<file path="src/rtl/rv_mc_ctrl_if.sv">
// Control/handshake bundle between the multi-cycle controller (master) and
// the instruction/data memories plus datapath (slave).
interface rv_mc_ctrl_if #(
  parameter int DATA_WIDTH     = 32,
  parameter int CONTROLL_WIDTH = 4
) ();
  logic [DATA_WIDTH-1:0]     instr;
  logic                      instr_valid;
  logic                      instr_ready;
  logic                      ir_we;
  logic                      zero;
  logic [CONTROLL_WIDTH-1:0] alu_ctrl;
  logic                      alu_src_b;
  logic                      reg_we;
  logic [1:0]                result_src;
  logic                      mem_re;
  logic                      mem_we;
  logic                      mem_ack;
  logic                      pc_we;
  logic                      pc_src;
  logic                      illegal;

  modport master (
    input  instr, instr_valid, zero, mem_ack,
    output instr_ready, ir_we, alu_ctrl, alu_src_b, reg_we, result_src,
           mem_re, mem_we, pc_we, pc_src, illegal
  );

  modport slave (
    output instr, instr_valid, zero, mem_ack,
    input  instr_ready, ir_we, alu_ctrl, alu_src_b, reg_we, result_src,
           mem_re, mem_we, pc_we, pc_src, illegal
  );
endinterface

</file>
<file path="src/rtl/rv_mc_ctrl.sv">
// Multi-cycle RV32I control FSM: fetch/decode/execute/memory/writeback sequencing.
// Optional retired-instruction counter enabled by RV_MC_CTRL_RETIRE_CNT_EN.
module rv_mc_ctrl #(
  parameter int DATA_WIDTH     = 32,
  parameter int CONTROLL_WIDTH = 4
) (
  input logic          clk,
  input logic          rst_n,
  rv_mc_ctrl_if.master bus
`ifdef RV_MC_CTRL_RETIRE_CNT_EN
  ,
  output logic [31:0]  retire_cnt
`endif
);

  typedef enum logic [3:0] {
    FETCH, DECODE, EXEC_R, EXEC_I, MEM_ADDR, MEM_RD, MEM_WR, WB, BRANCH, JUMP, TRAP
  } state_t;

  localparam logic [CONTROLL_WIDTH-1:0] ALU_ADD = CONTROLL_WIDTH'(0);
  localparam logic [CONTROLL_WIDTH-1:0] ALU_SUB = CONTROLL_WIDTH'(1);
  localparam logic [CONTROLL_WIDTH-1:0] ALU_AND = CONTROLL_WIDTH'(2);
  localparam logic [CONTROLL_WIDTH-1:0] ALU_OR  = CONTROLL_WIDTH'(3);
  localparam logic [CONTROLL_WIDTH-1:0] ALU_SLT = CONTROLL_WIDTH'(5);
  localparam logic [CONTROLL_WIDTH-1:0] ALU_JAL = CONTROLL_WIDTH'(8);

  state_t                    state_q, state_d;
  logic [DATA_WIDTH-1:0]     ir_q;
  logic                      ready_q, src_b_q, reg_we_q, mem_re_q, mem_we_q;
  logic                      pc_we_q, pc_src_q, br_q, inv_q, illegal_q;
  logic [1:0]                result_src_q;
  logic [CONTROLL_WIDTH-1:0] alu_q;

  logic [6:0] opc, f7;
  logic [2:0] f3;
  logic       is_load, accept, unused_ir;

  assign opc       = ir_q[6:0];
  assign f3        = ir_q[14:12];
  assign f7        = ir_q[31:25];
  assign is_load   = (opc == 7'b0000011);
  assign accept    = ready_q & bus.instr_valid;
  assign unused_ir = ^ir_q[24:7];

  function automatic state_t decode_next(input logic [6:0] op, input logic [2:0] fn3,
                                         input logic [6:0] fn7);
    state_t nxt;
    nxt = TRAP;
    case (op)
      7'b0110011:
        if ((fn7 == 7'h00 && (fn3 == 3'b000 || fn3 == 3'b111 || fn3 == 3'b110 ||
                              fn3 == 3'b010)) || (fn7 == 7'h20 && fn3 == 3'b000))
          nxt = EXEC_R;
      7'b0010011:             if (fn3 == 3'b000) nxt = EXEC_I;
      7'b0000011, 7'b0100011: nxt = MEM_ADDR;
      7'b1100011:             if (fn3[2:1] != 2'b01) nxt = BRANCH;
      7'b1101111:             nxt = JUMP;
      default:                nxt = TRAP;
    endcase
    return nxt;
  endfunction

  function automatic logic [CONTROLL_WIDTH-1:0] r_op(input logic [2:0] fn3, input logic [6:0] fn7);
    if (fn7[5]) return ALU_SUB;
    case (fn3)
      3'b111:  return ALU_AND;
      3'b110:  return ALU_OR;
      3'b010:  return ALU_SLT;
      default: return ALU_ADD;
    endcase
  endfunction

  // Branch compare selection; bne reuses ADD with the zero flag inverted.
  function automatic logic [CONTROLL_WIDTH-1:0] br_op(input logic [2:0] fn3);
    case (fn3)
      3'b100:  return ALU_OR;
      3'b101:  return ALU_SUB;
      3'b110:  return ALU_SLT;
      3'b111:  return ALU_AND;
      default: return ALU_ADD;
    endcase
  endfunction

  always_comb begin
    state_d = state_q;
    case (state_q)
      FETCH:            if (accept) state_d = DECODE;
      DECODE:           state_d = decode_next(opc, f3, f7);
      EXEC_R, EXEC_I:   state_d = WB;
      MEM_ADDR:         state_d = is_load ? MEM_RD : MEM_WR;
      MEM_RD:           if (bus.mem_ack) state_d = WB;
      MEM_WR:           if (bus.mem_ack) state_d = FETCH;
      WB, BRANCH, JUMP: state_d = FETCH;
      TRAP:             state_d = TRAP;
      default:          state_d = TRAP;
    endcase
  end

  // Moore outputs are registered from the upcoming state so they line up with it.
  always_ff @(posedge clk or negedge rst_n) begin
    if (!rst_n) begin
      state_q      <= FETCH;
      ir_q         <= '0;
      ready_q      <= 1'b0;
      src_b_q      <= 1'b0;
      reg_we_q     <= 1'b0;
      mem_re_q     <= 1'b0;
      mem_we_q     <= 1'b0;
      pc_we_q      <= 1'b0;
      pc_src_q     <= 1'b0;
      br_q         <= 1'b0;
      inv_q        <= 1'b0;
      illegal_q    <= 1'b0;
      result_src_q <= 2'd0;
      alu_q        <= ALU_ADD;
    end else begin
      state_q      <= state_d;
      if (accept) ir_q <= bus.instr;
      ready_q      <= 1'b0;
      src_b_q      <= 1'b0;
      reg_we_q     <= 1'b0;
      mem_re_q     <= 1'b0;
      mem_we_q     <= 1'b0;
      pc_we_q      <= 1'b0;
      pc_src_q     <= 1'b0;
      br_q         <= 1'b0;
      inv_q        <= 1'b0;
      illegal_q    <= 1'b0;
      result_src_q <= 2'd0;
      alu_q        <= ALU_ADD;
      case (state_d)
        FETCH:    ready_q <= 1'b1;
        EXEC_R:   alu_q   <= r_op(f3, f7);
        EXEC_I:   src_b_q <= 1'b1;
        MEM_ADDR: src_b_q <= 1'b1;
        MEM_RD:   mem_re_q <= 1'b1;
        MEM_WR:   mem_we_q <= 1'b1;
        WB: begin
          reg_we_q     <= 1'b1;
          pc_we_q      <= 1'b1;
          result_src_q <= is_load ? 2'd1 : 2'd0;
        end
        BRANCH: begin
          alu_q   <= br_op(f3);
          pc_we_q <= 1'b1;
          br_q    <= 1'b1;
          inv_q   <= (f3 == 3'b001);
        end
        JUMP: begin
          alu_q        <= ALU_JAL;
          src_b_q      <= 1'b1;
          reg_we_q     <= 1'b1;
          result_src_q <= 2'd2;
          pc_we_q      <= 1'b1;
          pc_src_q     <= 1'b1;
        end
        TRAP:     illegal_q <= 1'b1;
        default:  ;
      endcase
    end
  end

  assign bus.instr_ready = ready_q;
  assign bus.ir_we       = accept;
  assign bus.alu_ctrl    = alu_q;
  assign bus.alu_src_b   = src_b_q;
  assign bus.reg_we      = reg_we_q;
  assign bus.result_src  = result_src_q;
  assign bus.mem_re      = mem_re_q;
  assign bus.mem_we      = mem_we_q;
  // A store retires on its ack cycle; a branch resolves from the live zero flag.
  assign bus.pc_we       = pc_we_q | (mem_we_q & bus.mem_ack);
  assign bus.pc_src      = br_q ? (bus.zero ^ inv_q) : pc_src_q;
  assign bus.illegal     = illegal_q;

`ifdef RV_MC_CTRL_RETIRE_CNT_EN
  always_ff @(posedge clk or negedge rst_n) begin
    if (!rst_n)          retire_cnt <= 32'd0;
    else if (bus.pc_we)  retire_cnt <= retire_cnt + 32'd1;
  end
`endif

endmodule

</file>
<file path="src/flat_wrapper.sv">
// flat-port wrapper written by rule: the top's interface ports become plain ports
module rv_mc_ctrl_flat 
#(
  parameter int DATA_WIDTH     = 32,
  parameter int CONTROLL_WIDTH = 4
)
  (clk, rst_n, bus_instr, bus_instr_valid, bus_zero, bus_mem_ack, bus_instr_ready, bus_ir_we, bus_alu_ctrl, bus_alu_src_b, bus_reg_we, bus_result_src, bus_mem_re, bus_mem_we, bus_pc_we, bus_pc_src, bus_illegal);
  rv_mc_ctrl_if #(.DATA_WIDTH(DATA_WIDTH), .CONTROLL_WIDTH(CONTROLL_WIDTH)) bus_i ();
  input logic clk;
  input logic rst_n;
  input wire logic [$bits(bus_i.instr)-1:0] bus_instr;
  input wire logic [$bits(bus_i.instr_valid)-1:0] bus_instr_valid;
  input wire logic [$bits(bus_i.zero)-1:0] bus_zero;
  input wire logic [$bits(bus_i.mem_ack)-1:0] bus_mem_ack;
  output wire logic [$bits(bus_i.instr_ready)-1:0] bus_instr_ready;
  output wire logic [$bits(bus_i.ir_we)-1:0] bus_ir_we;
  output wire logic [$bits(bus_i.alu_ctrl)-1:0] bus_alu_ctrl;
  output wire logic [$bits(bus_i.alu_src_b)-1:0] bus_alu_src_b;
  output wire logic [$bits(bus_i.reg_we)-1:0] bus_reg_we;
  output wire logic [$bits(bus_i.result_src)-1:0] bus_result_src;
  output wire logic [$bits(bus_i.mem_re)-1:0] bus_mem_re;
  output wire logic [$bits(bus_i.mem_we)-1:0] bus_mem_we;
  output wire logic [$bits(bus_i.pc_we)-1:0] bus_pc_we;
  output wire logic [$bits(bus_i.pc_src)-1:0] bus_pc_src;
  output wire logic [$bits(bus_i.illegal)-1:0] bus_illegal;
  assign bus_i.instr = bus_instr;
  assign bus_i.instr_valid = bus_instr_valid;
  assign bus_i.zero = bus_zero;
  assign bus_i.mem_ack = bus_mem_ack;
  assign bus_instr_ready = bus_i.instr_ready;
  assign bus_ir_we = bus_i.ir_we;
  assign bus_alu_ctrl = bus_i.alu_ctrl;
  assign bus_alu_src_b = bus_i.alu_src_b;
  assign bus_reg_we = bus_i.reg_we;
  assign bus_result_src = bus_i.result_src;
  assign bus_mem_re = bus_i.mem_re;
  assign bus_mem_we = bus_i.mem_we;
  assign bus_pc_we = bus_i.pc_we;
  assign bus_pc_src = bus_i.pc_src;
  assign bus_illegal = bus_i.illegal;
  rv_mc_ctrl #(.DATA_WIDTH(DATA_WIDTH), .CONTROLL_WIDTH(CONTROLL_WIDTH)) u_core (.clk(clk), .rst_n(rst_n), .bus(bus_i));
endmodule
</file>
<file path="config.mk">
export PLATFORM = asap7
export DESIGN_NAME = rv_mc_ctrl_flat
export DESIGN_NICKNAME = d
export VERILOG_FILES = /design/src/rtl/rv_mc_ctrl_if.sv /design/src/rtl/rv_mc_ctrl.sv /design/src/flat_wrapper.sv
export SDC_FILE = /design/constraint.sdc
export NUM_CORES = 1
export LEC_CHECK = 0
export ABC_AREA = 0
export BUFFER_PORTS_ARGS = -buffer_cell BUFx4_ASAP7_75t_R
export CAP_MARGIN = 20
export CORE_MARGIN = 2
export CORE_UTILIZATION = 40
export CORNER = BC
export DETAILED_ROUTE_END_ITERATION = 8
export GPL_TIMING_DRIVEN = 0
export MAX_ROUTING_LAYER = M5
export PLACE_DENSITY_LB_ADDON = 0.15
export SLEW_MARGIN = 20
export SYNTH_ARGS = -nofsm -noshare
export SYNTH_HDL_FRONTEND = slang
export SYNTH_SLANG_ARGS = --single-unit
</file>
<file path="constraint.sdc">
# times in ps, capacitances in fF
create_clock -name clk -period 220 [get_ports clk]
set_input_delay 0 -clock clk [delete_from_list [all_inputs] [get_ports clk]]
set_output_delay 0 -clock clk [all_outputs]
set_load 0.5 [all_outputs]
</file>
==> summary.md, run 1 <==
| Metric | Value |
|---|---|
| Outcome | `finished clean` |
| Pwr/cell area | `36500 mW/mm2` |
| Gr usage total | `6.32%` |
| Fin util | `63.2%` |
| Worst Setup EP | `u_core.bus.alu_ctrl[2]` |
| Root Driver | `BUFx2` |
| First-pass GRT wire length | `969 um` |
| Reg power frac | `27.7%` |
| Number of flip-flops in the largest register | `17` |
| Crit path kind | `reg -> reg` |
| Max cap viols | `0` |
| Worst Setup Start Kind | `register` |
| Pin count of the biggest net entering global routing | `36` |
| Clock share of power | `10.2%` |
| Synthesized area | `28.0 um2` |
| Antenna Diode Count | `0` |
| Crit path max fanout | `5` |
| Vias | `2285` |
| Slew HR | `63.4%` |
| Core area | `66.9 um2` |
| Port bufs | `35` |
| Max Clk Rate | `4550 MHz` |
| Worst-margin pin slew | `117 ps` |
| Die Wd | `12.4 um` |
| Top reg by flops | `u_core.ir_q` |
| Synthesis-to-layout area growth | `51.3%` |
| Syn avg cell area | `0.150 um2` |
| Worst flop-to-flop path endpoint | `u_core.bus.alu_ctrl[2]` |
| Lkg Pwr | `0.0225 uW` |
| Yosys reg bits | `35` |
| Syn. warnings | `1` |
| Total power | `1550 uW` |
| Ys flop type | `DFFASRHQNx1` |
| Clock Sinks | `35` |
| Endpoint class of the critical path | `register` |
| Slack of the worst reg-to-reg path | `0.4 ps` |
| H-tree Lvls | `2` |
| Final #Nets | `379` |
| I/O pin total | `52` |
| Initial core utilization | `41.8%` |
| Final WS setup | `0.416 ps` |
| DRC | `0` |
| Gate power share | `62.1%` |
| Final Max Tran Viols | `0` |
| Clock latency at the later pin of the worst-skew pair | `39 ps` |
| RSZ-0062 raised after global routing | `yes` |
| Gr ovfl total | `0` |
| HPWL after DPL | `417 um` |
| Final setup fails | `0` |
| Post-Syn Instances | `186` |
| Min-delay worst type | `in -> reg` |
| Netlist cell types | `36` |
| Fin crit period | `220 ps` |
| Hold Vio Cnt, Final | `0` |
| Row cnt | `30` |
| Routability Congestion | `0.626` |
| Sw Pwr | `590 uW` |
| Critical Path RT | `247 ps` |
| Worst slack at placement | `-9.24 ps` |
| Vias in the first global route | `2222` |
| Setup Skew | `4.07 ps` |
| Sw Share | `38.2%` |
| Final TNS setup | `0 ps` |
| CP startpoint | `u_core.state_q[2]` |
| DIE HEIGHT | `12.4 um` |
| TritonRoute pass-1 iters | `3` |
| Seq/Total Area, Yosys | `47.4%` |
| Reg2reg path depth | `7` |
| DIE AREA | `153 um2` |
| Share of cells above drive strength 1 | `51.9%` |
| P_int | `955 uW` |
| Clk pin slew, worst setup/hold paths | `28 ps` |
| Fin cells | `403` |
| Synth async-reset ratio | `100%` |
| Via density | `5.67` |
| Routed WL | `587 um` |
| RR Startpoint | `u_core.state_q[2]` |
| WL/cell | `1.46 um` |
| Cts bufs inserted | `5` |
| DP Cell Count | `315` |
| Final Cycle Share | `99.8%` |
| ANT nets after route | `0` |
| Peak VDD IR | `0.00865 V` |
| CTS tree | `done` |
| Starting DRC count in detailed routing | `105` |
| Longest Clk Path Bufs | `2` |
| WP data arrival | `247 ps` |
layout by cell type (no fill, tap or decap), types with 4 or more instances in the layout:
cell type,instances
BUFx2,60
BUFx4,35
DFFASRHQNx1,35
TIEHIx1,35
BUFx3,29
AO21x1,19
INVx1,18
AND3x1,14
NOR2x1,12
AND4x1,11
AND2x2,8
OA21x2,7
NAND2x1,6
INVx2,5
BUFx6f,4
AND3x4,4
power groups by stage:
stage	Clock [uW]	Sequential (uW)	Combinational (uW)
final	157	428	960
after CTS	159	427	902
after global routing	166	434	1000
after floorplan	0	447	575
after global placement	0	458	688
after detailed placement	0	458	690
cell type report:
class	count	area (um2)
plain buffers	8	0.802
inverters	25	1.27
clock inverters	2	0.175
clock buffers	6	0.598
fillers	373	24.6
well taps	60	1.75
tie cells	35	1.53
multi-input cells	117	13.0
flip-flops and latches	35	13.3
repair buffers	115	9.90
Yosys cell counts, types with 2 or more instances:
library cell / instances / area (um2)
AND4x1: 12 / 1.22
OR2x2: 3 / 0.262
OR4x1: 3 / 0.306
XNOR2x2: 2 / 0.321
OA21x2: 7 / 0.714
AND5x1: 4 / 0.467
BUFx2: 5 / 0.365
AND2x2: 8 / 0.700
INVx1: 22 / 0.962
OAI21x1: 3 / 0.350
NAND2x1: 7 / 0.612
AND3x1: 16 / 1.40
DFFASRHQNx1: 35 / 13.3
NOR2x1: 12 / 1.05
AO31x2: 2 / 0.467
AND3x4: 3 / 0.612
AO21x1: 19 / 1.66
OA211x2: 3 / 0.350
BUFx6f: 3 / 0.437
through the flow:
step / cell area (um2) / hold slack [ps]
CTS: 41.1 / 0.173
global route: 42.3 / -0.0163
global placement: 34.8 / 13.6
finish: 42.3 / 0.416
detailed placement: 34.8 / 13.8
floorplan: 29.5 / -16.9
repair_timing:
item / in CTS / in global routing
setup buffers: 22 / 8
pin swaps: 2 / 11
hold endpoints to repair: 52 / 3
setup endpoints to repair: 8 / 7
resized for setup: 3 / 3
hold buffers: 47 / 3
worst min-delay path by stage:
stage,from,endpoint,cells after the start
6_report,bus_instr_valid,u_core.ir_q[12],4
2_1_floorplan,rst_n,u_core.br_q,0
3_5_place_dp,rst_n,u_core.pc_we_q,1
3_3_place_gp,rst_n,u_core.bus.result_src[0],1
5_1_grt,bus_instr[0],u_core.ir_q[0],4
4_1_cts,bus_instr[2],u_core.ir_q[2],4
kinds of logic (layout without fill, tap and decap cells):
kind of cell / count (synthesis) / count (layout) / share of synthesized area [%]
buf+inv: 33 / 156 / 7.19
simple gates: 74 / 74 / 27.3
flops: 35 / 35 / 47.4
other cells: 1 / 35 / 0.156
compound gates: 40 / 40 / 16.2
xor+xnor: 3 / 3 / 1.72
critical path: stages (launching register included):
cell and delay (ps):
DFFASRHQNx1 54, BUFx6f 19, AO21x1 20, AO222x2 35, NOR3x2 19, BUFx3 18
AND3x1 20, OA211x2 20
routing by layer:
metal  up-vias  wire length [um]  track usage (%)
M1         921                 -                -
M2        1223               221             9.97
M3         120               288             9.98
M4          21                48             1.78
M5           0                29             1.90
M6           0                 0                -
M7           -                 0                -
(Power assumes the default switching activity.)
==> run 2: changes to the inputs <==
Clock period 220 ps to 190 ps, I/O delays scaled along.
==> run 2 against run 1 <==
Net effect: the flow now finishes with violations (setup timing); global-route usage rose by 0.24 points; via count rose by 1.7%; fmax barely moved; combinational power rose by 14%; cell area rose by 1.1%; core utilization rose by 0.70 points; sequential power rose by 16%; largest cell class is now multi-input combinational cells; largest power group unchanged.
==> summary.md, run 2 (synthesis results as in run 1) <==
| Metric | Value |
|---|---|
| Min-delay worst type | `in -> async` |
| H-tree Lvls | `2` |
| Vias | `2323` |
| Outcome | `complete, but fails checks` |
| Clk pin slew, worst setup/hold paths | `27 ps` |
| Fin util | `63.9%` |
| Sw Share | `39.7%` |
| P_int | `1050 uW` |
| Longest Clk Path Bufs | `2` |
| Root Driver | `BUFx2` |
| TritonRoute pass-1 iters | `2` |
| DRC | `0` |
| Routed WL | `617 um` |
| Antenna Diode Count | `0` |
| Starting DRC count in detailed routing | `56` |
| DIE AREA | `153 um2` |
| Final setup fails | `13` |
| HPWL after DPL | `424 um` |
| Pwr/cell area | `40600 mW/mm2` |
| M3 WL | `311 um` |
| DP Cell Count | `315` |
| Core area | `66.9 um2` |
| Endpoint class of the critical path | `register` |
| Worst Setup Start Kind | `register` |
| Gr usage total | `6.56%` |
| Port bufs | `35` |
| Max Clk Rate | `4560 MHz` |
| WL/cell | `1.52 um` |
| Number of flip-flops in the largest register | `17` |
| Initial core utilization | `41.8%` |
| Slew HR | `65.4%` |
| # fillers | `364` |
| Sw Pwr | `689 uW` |
| Share of cells above drive strength 1 | `52.9%` |
| Final #Nets | `382` |
| Fin cells | `406` |
| DIE HEIGHT | `12.4 um` |
| I/O pin total | `52` |
| Cts bufs inserted | `5` |
| Final Max Tran Viols | `0` |
| Hold Vio Cnt, Final | `0` |
| Peak VDD IR | `0.00924 V` |
| Commonest non-fill, non-tap cell in the layout | `BUFx2` |
| WP data arrival | `247 ps` |
| Failing checks | `setup timing` |
| Reg power frac | `28.6%` |
| Worst-margin pin slew | `111 ps` |
| Top reg by flops | `u_core.ir_q` |
| Synthesis-to-layout area growth | `52.9%` |
| Clock Sinks | `35` |
| First-pass GRT wire length | `995 um` |
| Critical Path RT | `218 ps` |
| Wl on M2 | `227 um` |
| Fin crit period | `219 ps` |
| Setup Skew | `3.63 ps` |
| Pin count of the biggest net entering global routing | `36` |
| Row cnt | `30` |
| Final WS setup | `-29.5 ps` |
| Routability Congestion | `0.607` |
| Clock latency at the later pin of the worst-skew pair | `40 ps` |
| ANT nets after route | `0` |
| RSZ-0062 raised after global routing | `yes` |
| Gate power share | `62.9%` |
| Crit path kind | `reg -> reg` |
| Clock share of power | `8.6%` |
| Most frequent cells in the layout | `BUFx2 (63), BUFx4 (35), DFFASRHQNx1 (35), TIEHIx1 (35), BUFx3 (28)` |
| Lkg Pwr | `0.0227 uW` |
| CTS tree | `done` |
| Via density | `5.72` |
| DR WL M4 | `51 um` |
| Area of the multi-input gates | `13.4 um2` |
| Vias in the first global route | `2180` |
| Final Cycle Share | `116%` |
| Crit path max fanout | `8` |
| Die Wd | `12.4 um` |
| Gr ovfl total | `0` |
| Max cap viols | `0` |
| Register area | `13.3 um2` |
run 2: changes by cell type in the layout (fill, tap and decap cells not counted), sizes merged:
cell,previous run,this run
BUF,129,131
INV,27,28
run 2: through the flow:
stage	setup TNS, ps	cell area, um2	hold slack (ps)	total power [uW]	setup WS, ps
2_1_floorplan	-133	29.8	-16.9	1200	-23.4
3_3_place_gp	-351	35.1	13.4	1340	-34.6
3_5_place_dp	-340	35.1	13.2	1340	-35.2
4_1_cts	-257	41.6	0.240	1680	-27.6
5_1_grt	-346	42.8	4.21	1800	-34.4
6_report	-272	42.8	2.77	1740	-29.5
run 2: path summary, 6_finish.rpt:
| check | start | to | slack (ps) | cells after the start |
|---|---|---|---|---|
| min in group clk | bus_mem_ack | u_core.state_q[2] | 10 | 5 |
| hold / removal | rst_n | u_core.ir_q[12] | 3 | 3 |
| setup reg to reg | u_core.ir_q[0] | u_core.bus.reg_we | -29 | 8 |
| max in group asynchronous | rst_n | u_core.bus.alu_src_b | 163 | 3 |
| setup / recovery | u_core.ir_q[0] | u_core.bus.reg_we | -29 | 8 |
| hold reg to reg | u_core.ir_q[25] | u_core.ir_q[25] | 48 | 2 |
run 2: critical path, cell delays in order (launching register included):
cell	delay, ps
DFFASRHQNx1	53
NOR2x2	17
BUFx6f	17
AND2x4	14
OA211x2	30
NOR3x2	22
BUFx3	20
AND3x4	20
OR2x2	13
run 2: routing by layer:
metal	part of all wire, %	vias to the layer above	track usage [%]
M7	0	-	-
M1	-	927	-
M4	8.3	23	2.20
M5	4.1	0	1.90
M2	37	1287	10.5
M3	50	86	10.1
M6	0	0	-
run 2: final cells by class:
| type | count | share of cell area (%) |
|---|---|---|
| clock buffers | 5 | 0.852 |
| clock inverters | 3 | 0.545 |
| tie cells | 35 | 3.58 |
| plain buffers | 7 | 1.70 |
| flip-flops and latches | 35 | 31.0 |
| inverters | 25 | 3.03 |
| multi-input cells | 117 | 31.2 |
| well taps | 60 | 4.09 |
| repair buffers | 119 | 24.0 |
run 2: what timing repair did:
action	CTS	global route
gates resized for setup	5	4
endpoints found under the hold margin	52	8
hold buffers	48	6
setup endpoints to repair	21	17
setup buffers	23	7
pin swaps	7	6
run 2: power groups by stage:
stage / logic (uW) / registers, uW / clock network, uW
after global placement: 807 / 532 / 0
final: 1090 / 496 / 149
after global routing: 1140 / 503 / 161
after detailed placement: 809 / 534 / 0
after CTS: 1030 / 496 / 151
after floorplan: 676 / 520 / 0
==> run 3: changes to the inputs <==
Settings changed: CORE_UTILIZATION 40 to 46.
==> run 3 against run 2 <==
Net effect: the run still ends with setup timing unresolved; cell count decreased by 3.9%; fmax decreased by 1.0%; largest power group unchanged; worst setup slack got worse by 2.2 ps; clock power increased by 22%; critical endpoint is now u_core.bus.alu_ctrl[0]; critical path type unchanged; largest cell class is now sequential cells; highest routed layer unchanged; die area decreased by 8.9%; first-iteration DRC count decreased by 59%.
==> summary.md, run 3 (synthesis results as in run 1) <==
| Metric | Value |
|---|---|
| Outcome | `complete, but fails checks` |
| Failing checks | `setup timing` |
| RSZ-0062 raised after global routing | `yes` |
| Pin count of the biggest net entering global routing | `36` |
| Port bufs | `35` |
| H-tree Lvls | `2` |
| I/O pin total | `52` |
| Via density | `5.78` |
| DIE HEIGHT | `11.8 um` |
| Wl on M2 | `206 um` |
| WP data arrival | `247 ps` |
| Vias in the first global route | `2203` |
| HPWL after DPL | `414 um` |
| Number of flip-flops in the largest register | `17` |
| Fin crit period | `222 ps` |
| Routability Congestion | `0.597` |
| Starting DRC count in detailed routing | `23` |
| DR WL M4 | `62 um` |
| Endpoint class of the critical path | `register` |
| Worst slack at placement | `-35.2 ps` |
| Max cap viols | `0` |
| Vias | `2256` |
| Row cnt | `28` |
| WL/cell | `1.53 um` |
| Max Clk Rate | `4510 MHz` |
| Final Cycle Share | `117%` |
| Clk pin slew, worst setup/hold paths | `22 ps` |
| Root Driver | `BUFx2` |
| Setup Skew | `3.30 ps` |
| DIE AREA | `139 um2` |
| Clock Sinks | `35` |
| Worst-margin pin slew | `109 ps` |
| Final Cell Area | `42.0 um2` |
| Final Max Tran Viols | `0` |
| Final WS setup | `-31.7 ps` |
| Antenna Diode Count | `0` |
| ANT nets after route | `0` |
| Worst Setup Start Kind | `register` |
| Top reg by flops | `u_core.ir_q` |
| Crit path max fanout | `7` |
| Lkg Pwr | `0.0224 uW` |
| Share of cells above drive strength 1 | `50.9%` |
| Die Wd | `11.8 um` |
| Final #Nets | `371` |
| Initial core utilization | `47.9%` |
| DRC | `0` |
| Min-delay worst type | `in -> reg` |
| Cts bufs inserted | `5` |
| Longest Clk Path Bufs | `2` |
| First-pass GRT wire length | `969 um` |
| Commonest non-fill, non-tap cell in the layout | `BUFx2` |
| Clock latency at the later pin of the worst-skew pair | `38 ps` |
| Final setup fails | `14` |
| TritonRoute pass-1 iters | `4` |
| Gr usage total | `7.04%` |
| Critical Path RT | `215 ps` |
| Peak VDD IR | `0.00839 V` |
| Crit path kind | `reg -> reg` |
| Hold_ws | `1.88 ps` |
| M3 WL | `304 um` |
| CTS tree | `done` |
| Core area | `58.4 um2` |
| Pwr/cell area | `43100 mW/mm2` |
| Slew HR | `66.0%` |
| Hold Vio Cnt, Final | `0` |
| Routed WL | `598 um` |
| Gr ovfl total | `0` |
| Synthesis-to-layout area growth | `50.1%` |
| Most frequent cells in the layout | `BUFx2 (50), BUFx4 (35), DFFASRHQNx1 (35), TIEHIx1 (35), BUFx3 (27)` |
| Dpl cell area | `35.0 um2` |
| Total power | `1810 uW` |
## run 3: repair_timing
action / 4_1_cts / 5_1_grt
setup buffers: 18 / 13
gates resized for setup: 5 / 6
hold buffers: 40 / 1
cloned: 0 / 1
endpoints found under the setup margin: 21 / 17
pin swaps: 3 / 7
hold endpoints to repair: 52 / 1
## run 3: path summary, 6_finish.rpt
path                            cells past startpoint                     end  slack [ps]             from
worst max-delay path                                7  u_core.bus.alu_ctrl[0]         -32   u_core.ir_q[6]
worst min-delay path                                4          u_core.ir_q[3]           2     bus_instr[3]
worst max register to register                      7  u_core.bus.alu_ctrl[0]         -32   u_core.ir_q[6]
worst min register to register                      2         u_core.ir_q[25]          47  u_core.ir_q[25]
max in group asynchronous                           3         u_core.ir_q[27]         162            rst_n
min in group asynchronous                           3          u_core.pc_we_q           6            rst_n
## run 3: where the power goes
part | internal (uW) | switching (uW)
Combinational | 622 | 507
Sequential | 406 | 91.7
Clock | 94.4 | 87.6
Total | 1120 | 686
## run 3: cell type report
type,instances,area (um2)
Clock buffer,7,0.773
Tie cell,35,1.53
Fill cell,307,16.4
Buffer,7,0.729
Tap cell,56,1.63
Timing Repair inverter,1,0.0875
Timing Repair Buffer,107,9.51
Inverter,25,1.33
Sequential cell,35,13.3
Multi-Input combinational cell,117,13.1
## run 3: metal layers
metal	vias to the layer above	share of wire [%]	global-route usage, %
M7	-	0	-
M2	1212	34	9.88
M3	120	51	11.7
M6	0	0	-
M4	20	10	2.77
M5	0	4.0	1.93
M1	904	-	-
## run 3: worst max-delay path: stages, from the launching register on
cell	delay [ps]
DFFASRHQNx1	57
AND3x4	30
AND3x1	16
AOI221x1	16
OA21x2	30
BUFx3	17
AND5x1	28
OR4x1	13
## run 3: stage by stage
step                std cells  TNS [ps]  util [%]
floorplan                 220      -133         -
global placement          311      -341      60.0
detailed placement        311      -362      60.0
CTS                       376      -259      69.5
global route              390      -369      71.9
finish                    390      -306      71.9
